### config.mk
export PLATFORM = asap7
export DESIGN_NAME = uart_rx_os16
export DESIGN_NICKNAME = d
export VERILOG_FILES = /design/src/rtl/uart_pkg.sv /design/src/rtl/uart_tick_gen.sv /design/src/rtl/uart_rx_os16.sv
export SDC_FILE = /design/constraint.sdc
export NUM_CORES = 1
export LEC_CHECK = 0
export ABC_CLOCK_PERIOD_IN_PS = 270
export BUFFER_PORTS_ARGS = -buffer_cell BUFx2_ASAP7_75t_R
export CAP_MARGIN = 20
export CORE_UTILIZATION = 50
export CORNER = BC
export CTS_CLUSTER_DIAMETER = 10
export CTS_CLUSTER_SIZE = 40
export DETAILED_ROUTE_END_ITERATION = 8
export PLACE_DENSITY = 0.74
export SLEW_MARGIN = 40
export SYNTH_ARGS = -nofsm -noshare
export SYNTH_HDL_FRONTEND = slang
export SYNTH_HIERARCHICAL = 1
export SYNTH_MINIMUM_KEEP_SIZE = 0
export SYNTH_SLANG_ARGS = --single-unit
### constraint.sdc
# times in ps, capacitances in fF
create_clock -name S_AXI_ACLK -period 270 [get_ports S_AXI_ACLK]
set_input_delay 40.5 -clock S_AXI_ACLK [delete_from_list [all_inputs] [get_ports S_AXI_ACLK]]
set_output_delay 40.5 -clock S_AXI_ACLK [all_outputs]
set_load 1 [all_outputs]
### src/rtl/uart_pkg.sv
// Shared constants, FSM state encoding and the 2-of-3 vote used by the
// 16x oversampling UART receiver.
package uart_pkg;
    localparam int OS_RATE = 16;
    localparam int SMP_W   = $clog2(OS_RATE);

    localparam logic [SMP_W-1:0] SMP_A     = SMP_W'(7);
    localparam logic [SMP_W-1:0] SMP_B     = SMP_W'(8);
    localparam logic [SMP_W-1:0] SMP_C     = SMP_W'(9);
    localparam logic [SMP_W-1:0] TICK_LAST = SMP_W'(15);

    typedef enum logic [2:0] {
        IDLE,
        START,
        DATA,
        PARITY,
        STOP,
        BRK_WAIT
    } rx_state_e;

    function automatic logic majority3(input logic a, input logic b, input logic c);
        return (a & b) | (a & c) | (b & c);
    endfunction
endpackage

### src/rtl/uart_tick_gen.sv
// Oversample tick divider: one tick every div_i+1 clocks; div_i is only
// picked up when the counter reloads (on a tick or on restart).
module uart_tick_gen #(
    parameter int DIV_WIDTH = 16
) (
    input  logic                 clk_i,
    input  logic                 rst_ni,
    input  logic                 restart_i,
    input  logic [DIV_WIDTH-1:0] div_i,
    output logic                 tick_o
);
    logic [DIV_WIDTH-1:0] cnt_q, cnt_d;

    assign tick_o = (cnt_q == '0);

    always_comb begin
        cnt_d = cnt_q - 1'b1;
        if (restart_i || tick_o) begin
            cnt_d = div_i;
        end
    end

    always_ff @(posedge clk_i or negedge rst_ni) begin
        if (!rst_ni) begin
            cnt_q <= '0;
        end else begin
            cnt_q <= cnt_d;
        end
    end
endmodule

### src/rtl/uart_rx_os16.sv
// 16x oversampling UART receiver with majority-vote bit sampling, optional
// parity, frame/break detection and a held valid/ready output register.
module uart_rx_os16
    import uart_pkg::*;
#(
    parameter int DATA_WIDTH = 8,
    parameter int DIV_WIDTH  = 16
) (
    input  logic                  S_AXI_ACLK,
    input  logic                  S_AXI_ARESETN,
    input  logic                  UART_RX,
    input  logic [DIV_WIDTH-1:0]  DIV_i,
    input  logic                  PARITY_EN_i,
    input  logic                  PARITY_ODD_i,
    output logic [DATA_WIDTH-1:0] DATA_o,
    output logic                  VALID_o,
    input  logic                  READY_i,
    output logic                  FRAME_ERR_o,
    output logic                  PARITY_ERR_o,
    output logic                  BREAK_o,
    output logic                  OVERRUN_o
);
    localparam int BCW = $clog2(DATA_WIDTH + 1);

    logic                  rx_meta_q, rx_sync_q, rx_prev_q;
    rx_state_e             state_q, state_d;
    logic [SMP_W-1:0]      smp_cnt_q, smp_cnt_d;
    logic [BCW-1:0]        bit_cnt_q, bit_cnt_d;
    logic                  smp7_q, smp7_d, smp8_q, smp8_d;
    logic [DATA_WIDTH-1:0] shift_q, shift_d;
    logic                  par_bit_q, par_bit_d;
    logic                  par_en_q, par_en_d, par_odd_q, par_odd_d;
    logic [DATA_WIDTH-1:0] data_q, data_d;
    logic                  frame_err_q, frame_err_d;
    logic                  parity_err_q, parity_err_d;
    logic                  break_q, break_d;
    logic                  valid_q, valid_d;
    logic                  overrun_q, overrun_d;

    logic tick, restart, decide, last, maj;
    logic complete, frame_err_n, parity_err_n, break_n;

    uart_tick_gen #(.DIV_WIDTH(DIV_WIDTH)) u_tick_gen (
        .clk_i     (S_AXI_ACLK),
        .rst_ni    (S_AXI_ARESETN),
        .restart_i (restart),
        .div_i     (DIV_i),
        .tick_o    (tick)
    );

    assign decide = tick && (smp_cnt_q == SMP_C);
    assign last   = tick && (smp_cnt_q == TICK_LAST);
    // The third vote is the live line value at the tick-9 decision.
    assign maj    = majority3(smp7_q, smp8_q, rx_sync_q);

    assign frame_err_n  = !maj;
    assign parity_err_n = par_en_q && ((^shift_q ^ par_bit_q) != par_odd_q);
    assign break_n      = frame_err_n && (shift_q == '0) && !(par_en_q && par_bit_q);

    always_comb begin
        state_d      = state_q;
        smp_cnt_d    = smp_cnt_q;
        bit_cnt_d    = bit_cnt_q;
        smp7_d       = smp7_q;
        smp8_d       = smp8_q;
        shift_d      = shift_q;
        par_bit_d    = par_bit_q;
        par_en_d     = par_en_q;
        par_odd_d    = par_odd_q;
        restart      = 1'b0;
        complete     = 1'b0;
        case (state_q)
            IDLE: begin
                if (rx_prev_q && !rx_sync_q) begin
                    restart   = 1'b1;
                    state_d   = START;
                    smp_cnt_d = '0;
                    par_en_d  = PARITY_EN_i;
                    par_odd_d = PARITY_ODD_i;
                end
            end
            BRK_WAIT: begin
                if (rx_sync_q) begin
                    state_d = IDLE;
                end
            end
            default: begin
                if (tick) begin
                    smp_cnt_d = smp_cnt_q + 1'b1;
                    if (smp_cnt_q == SMP_A) smp7_d = rx_sync_q;
                    if (smp_cnt_q == SMP_B) smp8_d = rx_sync_q;
                end
                case (state_q)
                    START: begin
                        if (decide && maj) begin
                            state_d = IDLE;
                        end else if (last) begin
                            state_d   = DATA;
                            bit_cnt_d = '0;
                        end
                    end
                    DATA: begin
                        if (decide) begin
                            shift_d   = {maj, shift_q[DATA_WIDTH-1:1]};
                            bit_cnt_d = bit_cnt_q + 1'b1;
                        end
                        if (last && bit_cnt_q == BCW'(DATA_WIDTH)) begin
                            state_d = par_en_q ? PARITY : STOP;
                        end
                    end
                    PARITY: begin
                        if (decide) par_bit_d = maj;
                        if (last) state_d = STOP;
                    end
                    STOP: begin
                        if (decide) begin
                            complete = 1'b1;
                            state_d  = break_n ? BRK_WAIT : IDLE;
                        end
                    end
                    default: ;
                endcase
            end
        endcase
    end

    // A frame completing while the previous one is still unread is dropped.
    always_comb begin
        data_d       = data_q;
        frame_err_d  = frame_err_q;
        parity_err_d = parity_err_q;
        break_d      = break_q;
        valid_d      = valid_q;
        overrun_d    = 1'b0;
        if (complete) begin
            if (!valid_q || READY_i) begin
                data_d       = shift_q;
                frame_err_d  = frame_err_n;
                parity_err_d = parity_err_n;
                break_d      = break_n;
                valid_d      = 1'b1;
            end else begin
                overrun_d = 1'b1;
            end
        end else if (valid_q && READY_i) begin
            valid_d = 1'b0;
        end
    end

    always_ff @(posedge S_AXI_ACLK or negedge S_AXI_ARESETN) begin
        if (!S_AXI_ARESETN) begin
            rx_meta_q    <= 1'b1;
            rx_sync_q    <= 1'b1;
            rx_prev_q    <= 1'b1;
            state_q      <= IDLE;
            smp_cnt_q    <= '0;
            bit_cnt_q    <= '0;
            smp7_q       <= 1'b1;
            smp8_q       <= 1'b1;
            shift_q      <= '0;
            par_bit_q    <= 1'b0;
            par_en_q     <= 1'b0;
            par_odd_q    <= 1'b0;
            data_q       <= '0;
            frame_err_q  <= 1'b0;
            parity_err_q <= 1'b0;
            break_q      <= 1'b0;
            valid_q      <= 1'b0;
            overrun_q    <= 1'b0;
        end else begin
            rx_meta_q    <= UART_RX;
            rx_sync_q    <= rx_meta_q;
            rx_prev_q    <= rx_sync_q;
            state_q      <= state_d;
            smp_cnt_q    <= smp_cnt_d;
            bit_cnt_q    <= bit_cnt_d;
            smp7_q       <= smp7_d;
            smp8_q       <= smp8_d;
            shift_q      <= shift_d;
            par_bit_q    <= par_bit_d;
            par_en_q     <= par_en_d;
            par_odd_q    <= par_odd_d;
            data_q       <= data_d;
            frame_err_q  <= frame_err_d;
            parity_err_q <= parity_err_d;
            break_q      <= break_d;
            valid_q      <= valid_d;
            overrun_q    <= overrun_d;
        end
    end

    assign DATA_o       = data_q;
    assign VALID_o      = valid_q;
    assign FRAME_ERR_o  = frame_err_q;
    assign PARITY_ERR_o = parity_err_q;
    assign BREAK_o      = break_q;
    assign OVERRUN_o    = overrun_q;
endmodule

==> run summary, run 1 <==
Worst Tran Pin Value - 140 ps
R2r worst-path depth - 8
Power Density - 20100 mW/mm²
Final worst-path setup slack - 4.92 ps
Endpoint class of the critical path - register
Switching power total - 412 µW
Worst reg2reg setup slack - 5 ps
Total routed wirelength - 772 µm
Post-Syn Area - 46.4 µm²
Largest net degree at the start of global routing - 41
Slowest cell on crit path - DFFASRHQNx1
Pre-CTS setup slack - 7.93 ps
Tot Pwr - 1100 µW
Inserted Clock Buffers - 5
Worst EP arrival - 296 ps
Setup-failing EPs final - 0
Overall global routing resource usage - 7.28%
DRT iter0 DRCs - 72
Ratio of cells with drive above 1 in the final layout - 36.7%
FF+latch count, synth - 56
Seq pwr share - 36.5%
Ys Warns - 33
Die Span Y - 11.6 µm
Top cells by area, synth - DFFASRHQNx1, XNOR2x2, OA21x2
Fmax - 3770 MHz
Post-DP HPWL - 592 µm
Fin crit share - 98.2%
Later-pin clock latency in the skew report - 45 ps
Gate Count Post-Synth - 307
Overflow after GRT - 0
Vias in the first global route - 2975
FF/Latch Area - 21.2 µm²
Mean Syn Cell Area - 0.151 µm²
Synth cell types - 39
Synth async-reset ratio - 100%
CP peak stage delay - 53 ps
CP Launch Type - register
M4 Wirelength - 64 µm
CTS root buffer - BUFx2
Vias - 3127
Pint - 685 µW
Clock sinks - 56
Status - finished clean
Final setup TNS - 0 ps
Vias per std cell - 6.50
Layout Skew - 6.04 ps
Share of the synthesized area in the top cell type - 45.8%
Area occupied by multi-input gates - 22.4 µm²
Number of cell rows - 35
Nets - 432
Placeable Area - 90.3 µm²
DRT antenna net count - 0
Ports - 35
Initial Utilization - 51.3%
Slew Viols, Final - 0
Port bufs - 34
Die width - 11.6 µm
RSZ-0062 raised after global routing - false
H-tree levels - 2
Register area share after synthesis - 45.8%
Switch share - 37.5%
Combinational power share - 49.7%
CTS tree - done
Max FO, Critical Path - 5
Fillers - 487
Clock input transition at the sequential cells of the worst setup and hold paths - 38 ps
Static Leak - 0.0275 µW
DRC Markers - 0
Clock Power Share - 13.8%
Wl on M2 - 283 µm
Longest Clk Path Bufs - 2
Slew margin rel. - 56.3%
Yosys top cell by area - DFFASRHQNx1
M3 Wirelength - 400 µm
Final Hold Slack - 3.56 ps
Max VDD drop - 0.00603 V
Critical path cell sequence - AND4x1 -> AND3x4 -> AND5x2 -> INVx2 -> OR5x1 -> OA211x2 -> NOR3x1 -> OA21x2
Hold Crit Class - primary input to register
Min Clock Period, post-route - 265 ps
Final hold vios - 0
Die area - 135 µm²
Maxcap violations - 0
First-pass iteration count of the detailed router - 3
Final Core Density - 60.3%
Primary FF master, synth - DFFASRHQNx1
ANT cells - 0
GPL Wtd Cong - 0.591
Global-route wire length before repair - 1310 µm
Layout area overhead - 17.6%
Type of the worst setup path - register to register
Worst Hold Path Cells - 2
Average wire per standard cell - 1.60 µm
CP required - 301 ps
==> stage by stage <==
step	instance area (µm²)	cells
floorplan	48.9	361
detailed placement	53.2	468
global route	54.5	481
global placement	53.2	468
CTS	54.0	477
finish	54.5	481
==> layer usage <==
metal,vias up,global-route usage [%],share of wire [%]
M1,1215,-,-
M2,1728,15.7,37
M3,154,15.6,52
M4,30,2.10,8.3
M5,0,2.02,3.0
M6,0,0,0
M7,-,0,0
==> cell usage after synthesis (3+ instances only) <==
library cell  number
AOI21x1           20
AND3x1            23
AND4x2             5
BUFx6f             5
AND5x1             3
INVx1             29
OA21x2            24
NAND2x1           13
AO21x2            10
AND2x2            17
AO21x1            24
OR4x1              7
AND4x1             7
OA211x2            3
NOR2x1            10
DFFASRHQNx1       56
OR3x1              6
XNOR2x2           16
==> power by group through the flow <==
stage,sequential (µW),clock [µW],combinational [µW]
final,400,151,545
after detailed placement,409,0,520
after global placement,407,0,515
after global routing,405,161,567
after CTS,401,152,523
after floorplan,398,0,456
==> flip-flops by register name, summed over array words and instances, names as in the netlist, 3 cells and up <==
name / cells
shift_q: 8
bit_cnt_q: 4
state_q: 3
smp_cnt_q: 4
DATA_o: 8
u_tick_gen/cnt_q: 16
==> worst paths after layout <==
path | from | endpoint
setup / recovery | u_tick_gen/cnt_q[10]$_DFF_PN0_ | state_q[0]$_DFFE_PN0P_
hold / removal | DIV_i[10] | u_tick_gen/cnt_q[10]$_DFF_PN0_
setup reg to reg | u_tick_gen/cnt_q[10]$_DFF_PN0_ | state_q[0]$_DFFE_PN0P_
hold reg to reg | rx_meta_q$_DFF_PN1_ | rx_sync_q$_DFF_PN1_
max in group asynchronous | S_AXI_ARESETN | FRAME_ERR_o$_DFFE_PN0P_
min in group asynchronous | S_AXI_ARESETN | bit_cnt_q[3]$_DFFE_PN0P_
==> worst max-delay path, delay by kind of cell (launching register included) <==
family | cells | cell delay [ps]
flops | 1 | 53
buf+inv | 1 | 11
compound gates | 2 | 49
simple gates | 5 | 136
==> cells by family (layout without fill, tap and decap cells) <==
logic type / Yosys count / count (layout) / share of synthesized area [%]
AO/OA/AOI/OAI: 89 / 89 / 20.7
XOR/XNOR: 17 / 17 / 5.88
adder cells (fa/ha/maj): 1 / 1 / 0.283
buffers and inverters: 42 / 92 / 6.20
flip-flops: 56 / 56 / 45.8
other: 2 / 56 / 0.189
AND/OR/NAND/NOR: 100 / 100 / 21.0
==> cell usage in the layout, fill, tap and decap left out, types with 3 or more instances in the layout <==
master	Yosys	routed
DFFASRHQNx1	56	56
TIEHIx1	2	56
BUFx2	2	40
INVx1	29	28
AO21x1	24	24
OA21x2	24	24
AND3x1	23	23
AOI21x1	20	20
BUFx3	2	18
AND2x2	17	17
XNOR2x2	16	16
NAND2x1	13	13
NOR2x1	10	10
AO21x2	10	10
AND4x1	7	7
OR4x1	7	7
OR3x1	6	6
AND4x2	5	5
OA211x2	3	3
==> cell type report <==
| cell class | instances | area share [%] |
|---|---|---|
| Sequential cell | 56 | 39.0 |
| Inverter | 30 | 2.46 |
| Tap cell | 70 | 3.75 |
| Multi-Input combinational cell | 207 | 41.2 |
| Timing Repair Buffer | 54 | 7.84 |
| Clock inverter | 2 | 0.321 |
| Clock buffer | 6 | 0.990 |
| Tie cell | 56 | 4.50 |
==> timing repair <==
item	4_1_cts	5_1_grt
setup buffers	0	4
setup endpoints to repair	0	3
resized for setup	0	1
endpoints found under the hold margin	1	0
hold buffers	1	0
No activity file was read; power rests on OpenSTA's default activity.
==> run 2: changes to the inputs <==
- BUFFER_PORTS_ARGS: -buffer_cell BUFx2_ASAP7_75t_R -> default
- DONT_BUFFER_PORTS: default -> 1
- PLACE_DENSITY: 0.74 -> 0.7
==> run summary, run 2 (same netlist as run 1, synthesis figures left out) <==
Min Clock Period, post-route - 264 ps (was 265 ps)
Hold Path Origin - DIV_i[4] (was DIV_i[10])
Setup-failing EPs final - 0 (unchanged)
GPL Wtd Cong - 0.592 (was 0.591)
Ports - 35 (unchanged)
FF-to-FF Start - u_tick_gen/cnt_q[10]$_DFF_PN0_ (unchanged)
Max VDD drop - 0.00486 V (was 0.00603 V)
Vias in the first global route - 2821 (was 2975)
Die area - 135 µm² (unchanged)
Port bufs - 0 (was 34)
Final hold vios - 0 (unchanged)
Number of cell rows - 35 (unchanged)
Cell area after layout - 53.8 µm² (was 54.5 µm²)
Fmax - 3790 MHz (was 3770 MHz)
Area occupied by multi-input gates - 22.4 µm² (unchanged)
Max FO, Critical Path - 5 (unchanged)
Hold Path End - u_tick_gen/cnt_q[4]$_DFF_PN0_ (was u_tick_gen/cnt_q[10]$_DFF_PN0_)
Vias - 3020 (was 3127)
Clock sinks - 56 (unchanged)
Power Density - 20300 mW/mm² (was 20100 mW/mm²)
CTS tree - done (unchanged)
FF/Latch Area - 21.2 µm² (unchanged)
Post-DP HPWL - 566 µm (was 592 µm)
Largest register FFs - 16 (unchanged)
Slew margin rel. - 74.6% (was 56.3%)
Worst EP arrival - 296 ps (about the same)
Die width - 11.6 µm (unchanged)
Clock input transition at the sequential cells of the worst setup and hold paths - 37 ps (was 38 ps)
Worst Hold Path Cells - 2 (unchanged)
Maxcap violations - 0 (unchanged)
Layout area overhead - 16.1% (was 17.6%)
DRT antenna net count - 0 (unchanged)
Longest Clk Path Bufs - 2 (unchanged)
Vias per std cell - 6.47 (was 6.50)
RSZ-0062 raised after global routing - false (unchanged)
Type of the worst setup path - register to register (unchanged)
Average wire per standard cell - 1.65 µm (was 1.60 µm)
Largest net degree at the start of global routing - 57 (was 41)
First-pass iteration count of the detailed router - 3 (unchanged)
CTS root buffer - BUFx2 (unchanged)
Hold Crit Class - primary input to register (unchanged)
Placed cells - 434 (was 468)
Endpoint class of the critical path - register (unchanged)
DRT iter0 DRCs - 93 (was 72)
Later-pin clock latency in the skew report - 44 ps (was 45 ps)
H-tree levels - 2 (unchanged)
CP Launch Type - register (unchanged)
Fin crit share - 97.7% (was 98.2%)
Placeable Area - 90.3 µm² (unchanged)
Area after DPL - 50.8 µm² (was 53.2 µm²)
Commonest non-fill, non-tap cells in the layout - DFFASRHQNx1, TIEHIx1, INVx1 (was DFFASRHQNx1, TIEHIx1, BUFx2)
Nets - 418 (was 432)
Total routed wirelength - 771 µm (was 772 µm)
Worst Tran Pin Value - 81.2 ps (was 140 ps)
Worst reg2reg setup slack - 6 ps (was 5 ps)
Status - finished clean (unchanged)
Static Leak - 0.0270 µW (was 0.0275 µW)
R2R Path End - state_q[2]$_DFFE_PN0P_ (was state_q[0]$_DFFE_PN0P_)
Final Non-Filler Cells - 467 (was 481)
Overflow after GRT - 0 (unchanged)
Die Span Y - 11.6 µm (unchanged)
Final Hold Slack - 4.49 ps (was 3.56 ps)
Layout Skew - 5.08 ps (was 6.04 ps)
Final setup TNS - 0 ps (unchanged)
Initial Utilization - 51.3% (unchanged)
Fillers - 488 (was 487)
ANT cells - 0 (unchanged)
Slew Viols, Final - 0 (unchanged)
CP required - 302 ps (was 301 ps)
Top reg by flops - u_tick_gen/cnt_q (unchanged)
DRC Markers - 0 (unchanged)
Global-route wire length before repair - 1290 µm (was 1310 µm)
Ratio of cells with drive above 1 in the final layout - 34.5% (was 36.7%)
Inserted Clock Buffers - 5 (unchanged)
Overall global routing resource usage - 7.18% (was 7.28%)
R2r worst-path depth - 8 (unchanged)
-- run 2: cell types whose count changed in the layout (fill, tap and decap cells not counted), sizes merged --
cell  previous run  this run
BUF             60        47
INV             32        31
-- run 2: worst max path at each step --
stage                                               from                      to  slack, ps  cells after the start
after floorplan            u_tick_gen/cnt_q[0]$_DFF_PN0_  state_q[2]$_DFFE_PN0P_        0.4                      9
after global placement    u_tick_gen/cnt_q[11]$_DFF_PN0_  state_q[2]$_DFFE_PN0P_         12                      8
after detailed placement  u_tick_gen/cnt_q[10]$_DFF_PN0_  state_q[0]$_DFFE_PN0P_          7                      8
after CTS                 u_tick_gen/cnt_q[10]$_DFF_PN0_  state_q[0]$_DFFE_PN0P_          2                      8
after global routing      u_tick_gen/cnt_q[10]$_DFF_PN0_  state_q[2]$_DFFE_PN0P_        0.5                      8
final                     u_tick_gen/cnt_q[10]$_DFF_PN0_  state_q[2]$_DFFE_PN0P_          6                      8
-- run 2: critical path: stages, from the launching register on --
cell and delay (ps):
DFFASRHQNx1 52, AND4x1 32, AND3x4 25, AND5x2 34, INVx2 11, OR5x1 33
OA211x2 30, NOR3x1 15, OA21x2 19
-- run 2: stage by stage --
step	util [%]	worst slack, ps	power (µW)
finish	59.6	6.22	1090
global placement	56.2	11.7	914
floorplan	-	0.386	854
CTS	58.6	2.01	1080
detailed placement	56.2	7.20	920
global route	59.6	0.550	1130
-- run 2: repair_timing --
action                                  in CTS  in global routing
setup buffers                                0                  2
hold buffers                                20                  1
hold endpoints to repair                    74                  4
endpoints found under the setup margin       0                  3
gates resized for setup                      0                  1
-- run 2: metal layers --
metal  routed length, µm  vias up  track usage (%)
M6                     0        0                0
M4                    68       21             2.25
M2                   297     1660             16.4
M1                     -     1187                -
M3                   385      152             14.7
M7                     0        -                0
M5                    19        0             1.71
-- run 2: report_power, final --
part	internal, µW	switching (µW)
Combinational	314	220
Sequential	319	88.3
Clock	49.6	99.4
-- run 2: cell type report --
type                    instances  area share (%)
multi-input cells             207            41.7
clock inverters                 1           0.163
tie cells                      56            4.55
inverters                      30            2.49
flip-flops and latches         56            39.5
repair buffers                 40            6.69
clock buffers                   7            1.14
well taps                      70            3.79
==> run 3: changes to the inputs <==
- CORE_UTILIZATION: 50 -> 45
- PLACE_DENSITY: 0.7 -> default
- SYNTH_HIERARCHICAL: 1 -> default
- SYNTH_MINIMUM_KEEP_SIZE: 0 -> default
==> run summary, run 3 <==
Status - finished clean (unchanged)
Nets - 412 (was 418)
Hold Crit Class - primary input to register (unchanged)
GPL Wtd Cong - 0.548 (was 0.592)
Overflow after GRT - 0 (unchanged)
Hold Path Origin - DIV_i[4] (unchanged)
Tot Pwr - 1000 µW (was 1090 µW)
Post-DP HPWL - 541 µm (was 566 µm)
Slowest cell on crit path - DFFASRHQNx1 (unchanged)
First-pass iteration count of the detailed router - 4 (was 3)
Overall global routing resource usage - 6.68% (was 7.18%)
Layout area overhead - 16.1% (about the same)
CTS tree - done (unchanged)
Vias per std cell - 6.25 (was 6.47)
Fin crit share - 90.3% (was 97.7%)
Ys Warns - 1 (was 33)
Maxcap violations - 0 (unchanged)
Worst EP arrival - 276 ps (was 296 ps)
CP top delay family - simple AND/OR/NAND/NOR gates (unchanged)
Mean Syn Cell Area - 0.149 µm² (was 0.151 µm²)
Setup-failing EPs final - 0 (unchanged)
Top reg by flops - u_tick_gen.cnt_q (was u_tick_gen/cnt_q)
Final Core Density - 54.2% (was 59.6%)
Most frequent cell after synthesis - DFFASRHQNx1 (unchanged)
Max FO, Critical Path - 19 (was 5)
FF-to-FF Start - u_tick_gen.cnt_q[0]$_DFF_PN0_ (was u_tick_gen/cnt_q[10]$_DFF_PN0_)
Average wire per standard cell - 1.66 µm (was 1.65 µm)
Area occupied by multi-input gates - 21.4 µm² (was 22.4 µm²)
Die width - 12.0 µm (was 11.6 µm)
Worst setup startpoint - u_tick_gen.cnt_q[0]$_DFF_PN0_ (was u_tick_gen/cnt_q[10]$_DFF_PN0_)
FF/Latch Area - 21.2 µm² (unchanged)
CP peak stage delay - 61 ps (was 52 ps)
Slew margin rel. - 76.3% (was 74.6%)
Register area share after synthesis - 46.8% (was 45.8%)
Largest register FFs - 16 (unchanged)
Worst Tran Pin Value - 75.7 ps (was 81.2 ps)
Layout Skew - 6.14 ps (was 5.08 ps)
Synth cell types - 38 (was 39)
Post-Syn Area - 45.3 µm² (was 46.4 µm²)
CTS root buffer - BUFx2 (unchanged)
Final hold vios - 0 (unchanged)
Yosys top cell by area - DFFASRHQNx1 (unchanged)
Vias - 2895 (was 3020)
Top cells by area, synth - DFFASRHQNx1, OA21x2, AO21x1 (was DFFASRHQNx1, XNOR2x2, OA21x2)
Synth top cells by count - DFFASRHQNx1, INVx1, AO21x1, OA21x2, AND2x2 (was DFFASRHQNx1, INVx1, AO21x1, OA21x2, AND3x1)
Worst reg2reg setup slack - 26 ps (was 6 ps)
Ratio of cells with drive above 1 in the final layout - 33.8% (was 34.5%)
Placeable Area - 97.1 µm² (was 90.3 µm²)
Global-route wire length before repair - 1300 µm (was 1290 µm)
Final Hold Slack - 3.44 ps (was 4.49 ps)
Longest Clk Path Bufs - 2 (unchanged)
Fmax - 4100 MHz (was 3790 MHz)
Static Leak - 0.0266 µW (was 0.0270 µW)
CP required - 302 ps (about the same)
Vias in the first global route - 2801 (was 2821)
Share of the synthesized area in the top cell type - 46.8% (was 45.8%)
Port bufs - 0 (unchanged)
Number of cell rows - 36 (was 35)
H-tree levels - 2 (unchanged)
Ports - 35 (unchanged)
Setup bufs post-CTS - 0 (unchanged)
FF+latch count, synth - 56 (unchanged)
Fillers - 510 (was 488)
Clock sinks - 56 (unchanged)
RSZ-0062 raised after global routing - false (unchanged)
ANT cells - 0 (unchanged)
DRC Markers - 0 (unchanged)
Primary FF master, synth - DFFASRHQNx1 (unchanged)
DRT antenna net count - 0 (unchanged)
Synth async-reset ratio - 100% (unchanged)
Type of the worst setup path - register to register (unchanged)
Later-pin clock latency in the skew report - 46 ps (was 44 ps)
Power Density - 19100 mW/mm² (was 20300 mW/mm²)
Crit path buffers/inverters - 0 (was 1)
Clock input transition at the sequential cells of the worst setup and hold paths - 39 ps (was 37 ps)
Inserted Clock Buffers - 5 (unchanged)
Final setup TNS - 0 ps (unchanged)
Commonest non-fill, non-tap cells in the layout - DFFASRHQNx1, TIEHIx1, INVx1 (unchanged)
DRT iter0 DRCs - 82 (was 93)
Total routed wirelength - 767 µm (was 771 µm)
Initial Utilization - 46.7% (was 51.3%)
CP Launch Type - register (unchanged)
Die area - 145 µm² (was 135 µm²)
Largest net degree at the start of global routing - 57 (unchanged)
Critical path cell sequence - AND5x2 -> AND4x1 -> AND2x2 -> OA211x2 -> OR2x2 -> OA21x2 (was AND4x1 -> AND3x4 -> AND5x2 -> INVx2 -> OR5x1 -> OA211x2 -> NOR3x1 -> OA21x2)
Die Span Y - 12.0 µm (was 11.6 µm)
Gate Count Post-Synth - 305 (was 307)
Max VDD drop - 0.00507 V (was 0.00486 V)
Endpoint class of the critical path - register (unchanged)
Min Clock Period, post-route - 244 ps (was 264 ps)
Slew Viols, Final - 0 (unchanged)
run 3: cell count changes in the layout (fill, tap and decap cells not counted), sizes merged, moves of 3 or more:
cell | before | now
AND4 | 12 | 9
AND2 | 18 | 25
AND3 | 24 | 20
OA211 | 3 | 6
INV | 31 | 36
AOI21 | 20 | 12
AO21 | 34 | 31
NOR2 | 10 | 15
NAND2 | 14 | 19
OR4 | 7 | 2
BUF | 47 | 38
run 3: cell families (layout without fill, tap and decap cells):
| group | Yosys count | count (layout) | synth area share, % |
|---|---|---|---|
| xor gates and xnor gates | 18 | 18 | 6.40 |
| other | 1 | 56 | 0.0965 |
| and+or+nand+nor | 101 | 101 | 21.3 |
| DFF | 56 | 56 | 46.8 |
| adders and majority gates | 1 | 1 | 0.289 |
| buffers and inverters | 44 | 75 | 5.76 |
| AOI/OAI and AO/OA | 84 | 84 | 19.3 |
run 3: final timing paths:
check                           cells after the start                       endpoint
max in group asynchronous                           3            rx_meta_q$_DFF_PN1_
worst min register to register                      1            rx_sync_q$_DFF_PN1_
min in group asynchronous                           2          DATA_o[0]$_DFFE_PN0P_
worst max register to register                      6        FRAME_ERR_o$_DFFE_PN0P_
worst max-delay path                                6        FRAME_ERR_o$_DFFE_PN0P_
worst min-delay path                                2  u_tick_gen.cnt_q[4]$_DFF_PN0_
run 3: per-layer routing:
layer | share of wire (%) | vias up | GRT usage, % | wire, µm
M2 | 41 | 1630 | 15.4 | 312
M6 | 0 | 0 | 0 | 0
M1 | - | 1136 | - | -
M5 | 2.1 | 0 | 1.57 | 16
M4 | 7.4 | 19 | 2.23 | 57
M3 | 50 | 110 | 13.4 | 381
M7 | 0 | - | 0 | 0
run 3: area by class of cell:
cell class	instances	area share, %
Tap cell	72	3.99
Clock buffer	6	1.14
Timing Repair Buffer	32	5.34
Tie cell	56	4.65
Multi-Input combinational cell	204	40.7
Clock inverter	2	0.775
Inverter	35	3.05
Sequential cell	56	40.3
run 3: per-stage QoR:
stage	worst slack, ps	cells	cell area (µm²)
floorplan	48.3	360	47.7
global placement	35.4	428	49.3
detailed placement	31.9	428	49.3
CTS	25.0	455	51.7
global route	15.3	463	52.6
finish	26.3	463	52.6
run 3: repair_timing:
action                                 CTS  global route
hold buffers                            19             6
endpoints found under the hold margin   73            12
resized for setup                        0             0
run 3: where the power goes:
part           switching (µW)  internal (µW)  leakage, µW
clock network             107           58.1     0.000605
logic                     195            256       0.0200
registers                73.0            315      0.00597
total                     376            629       0.0266
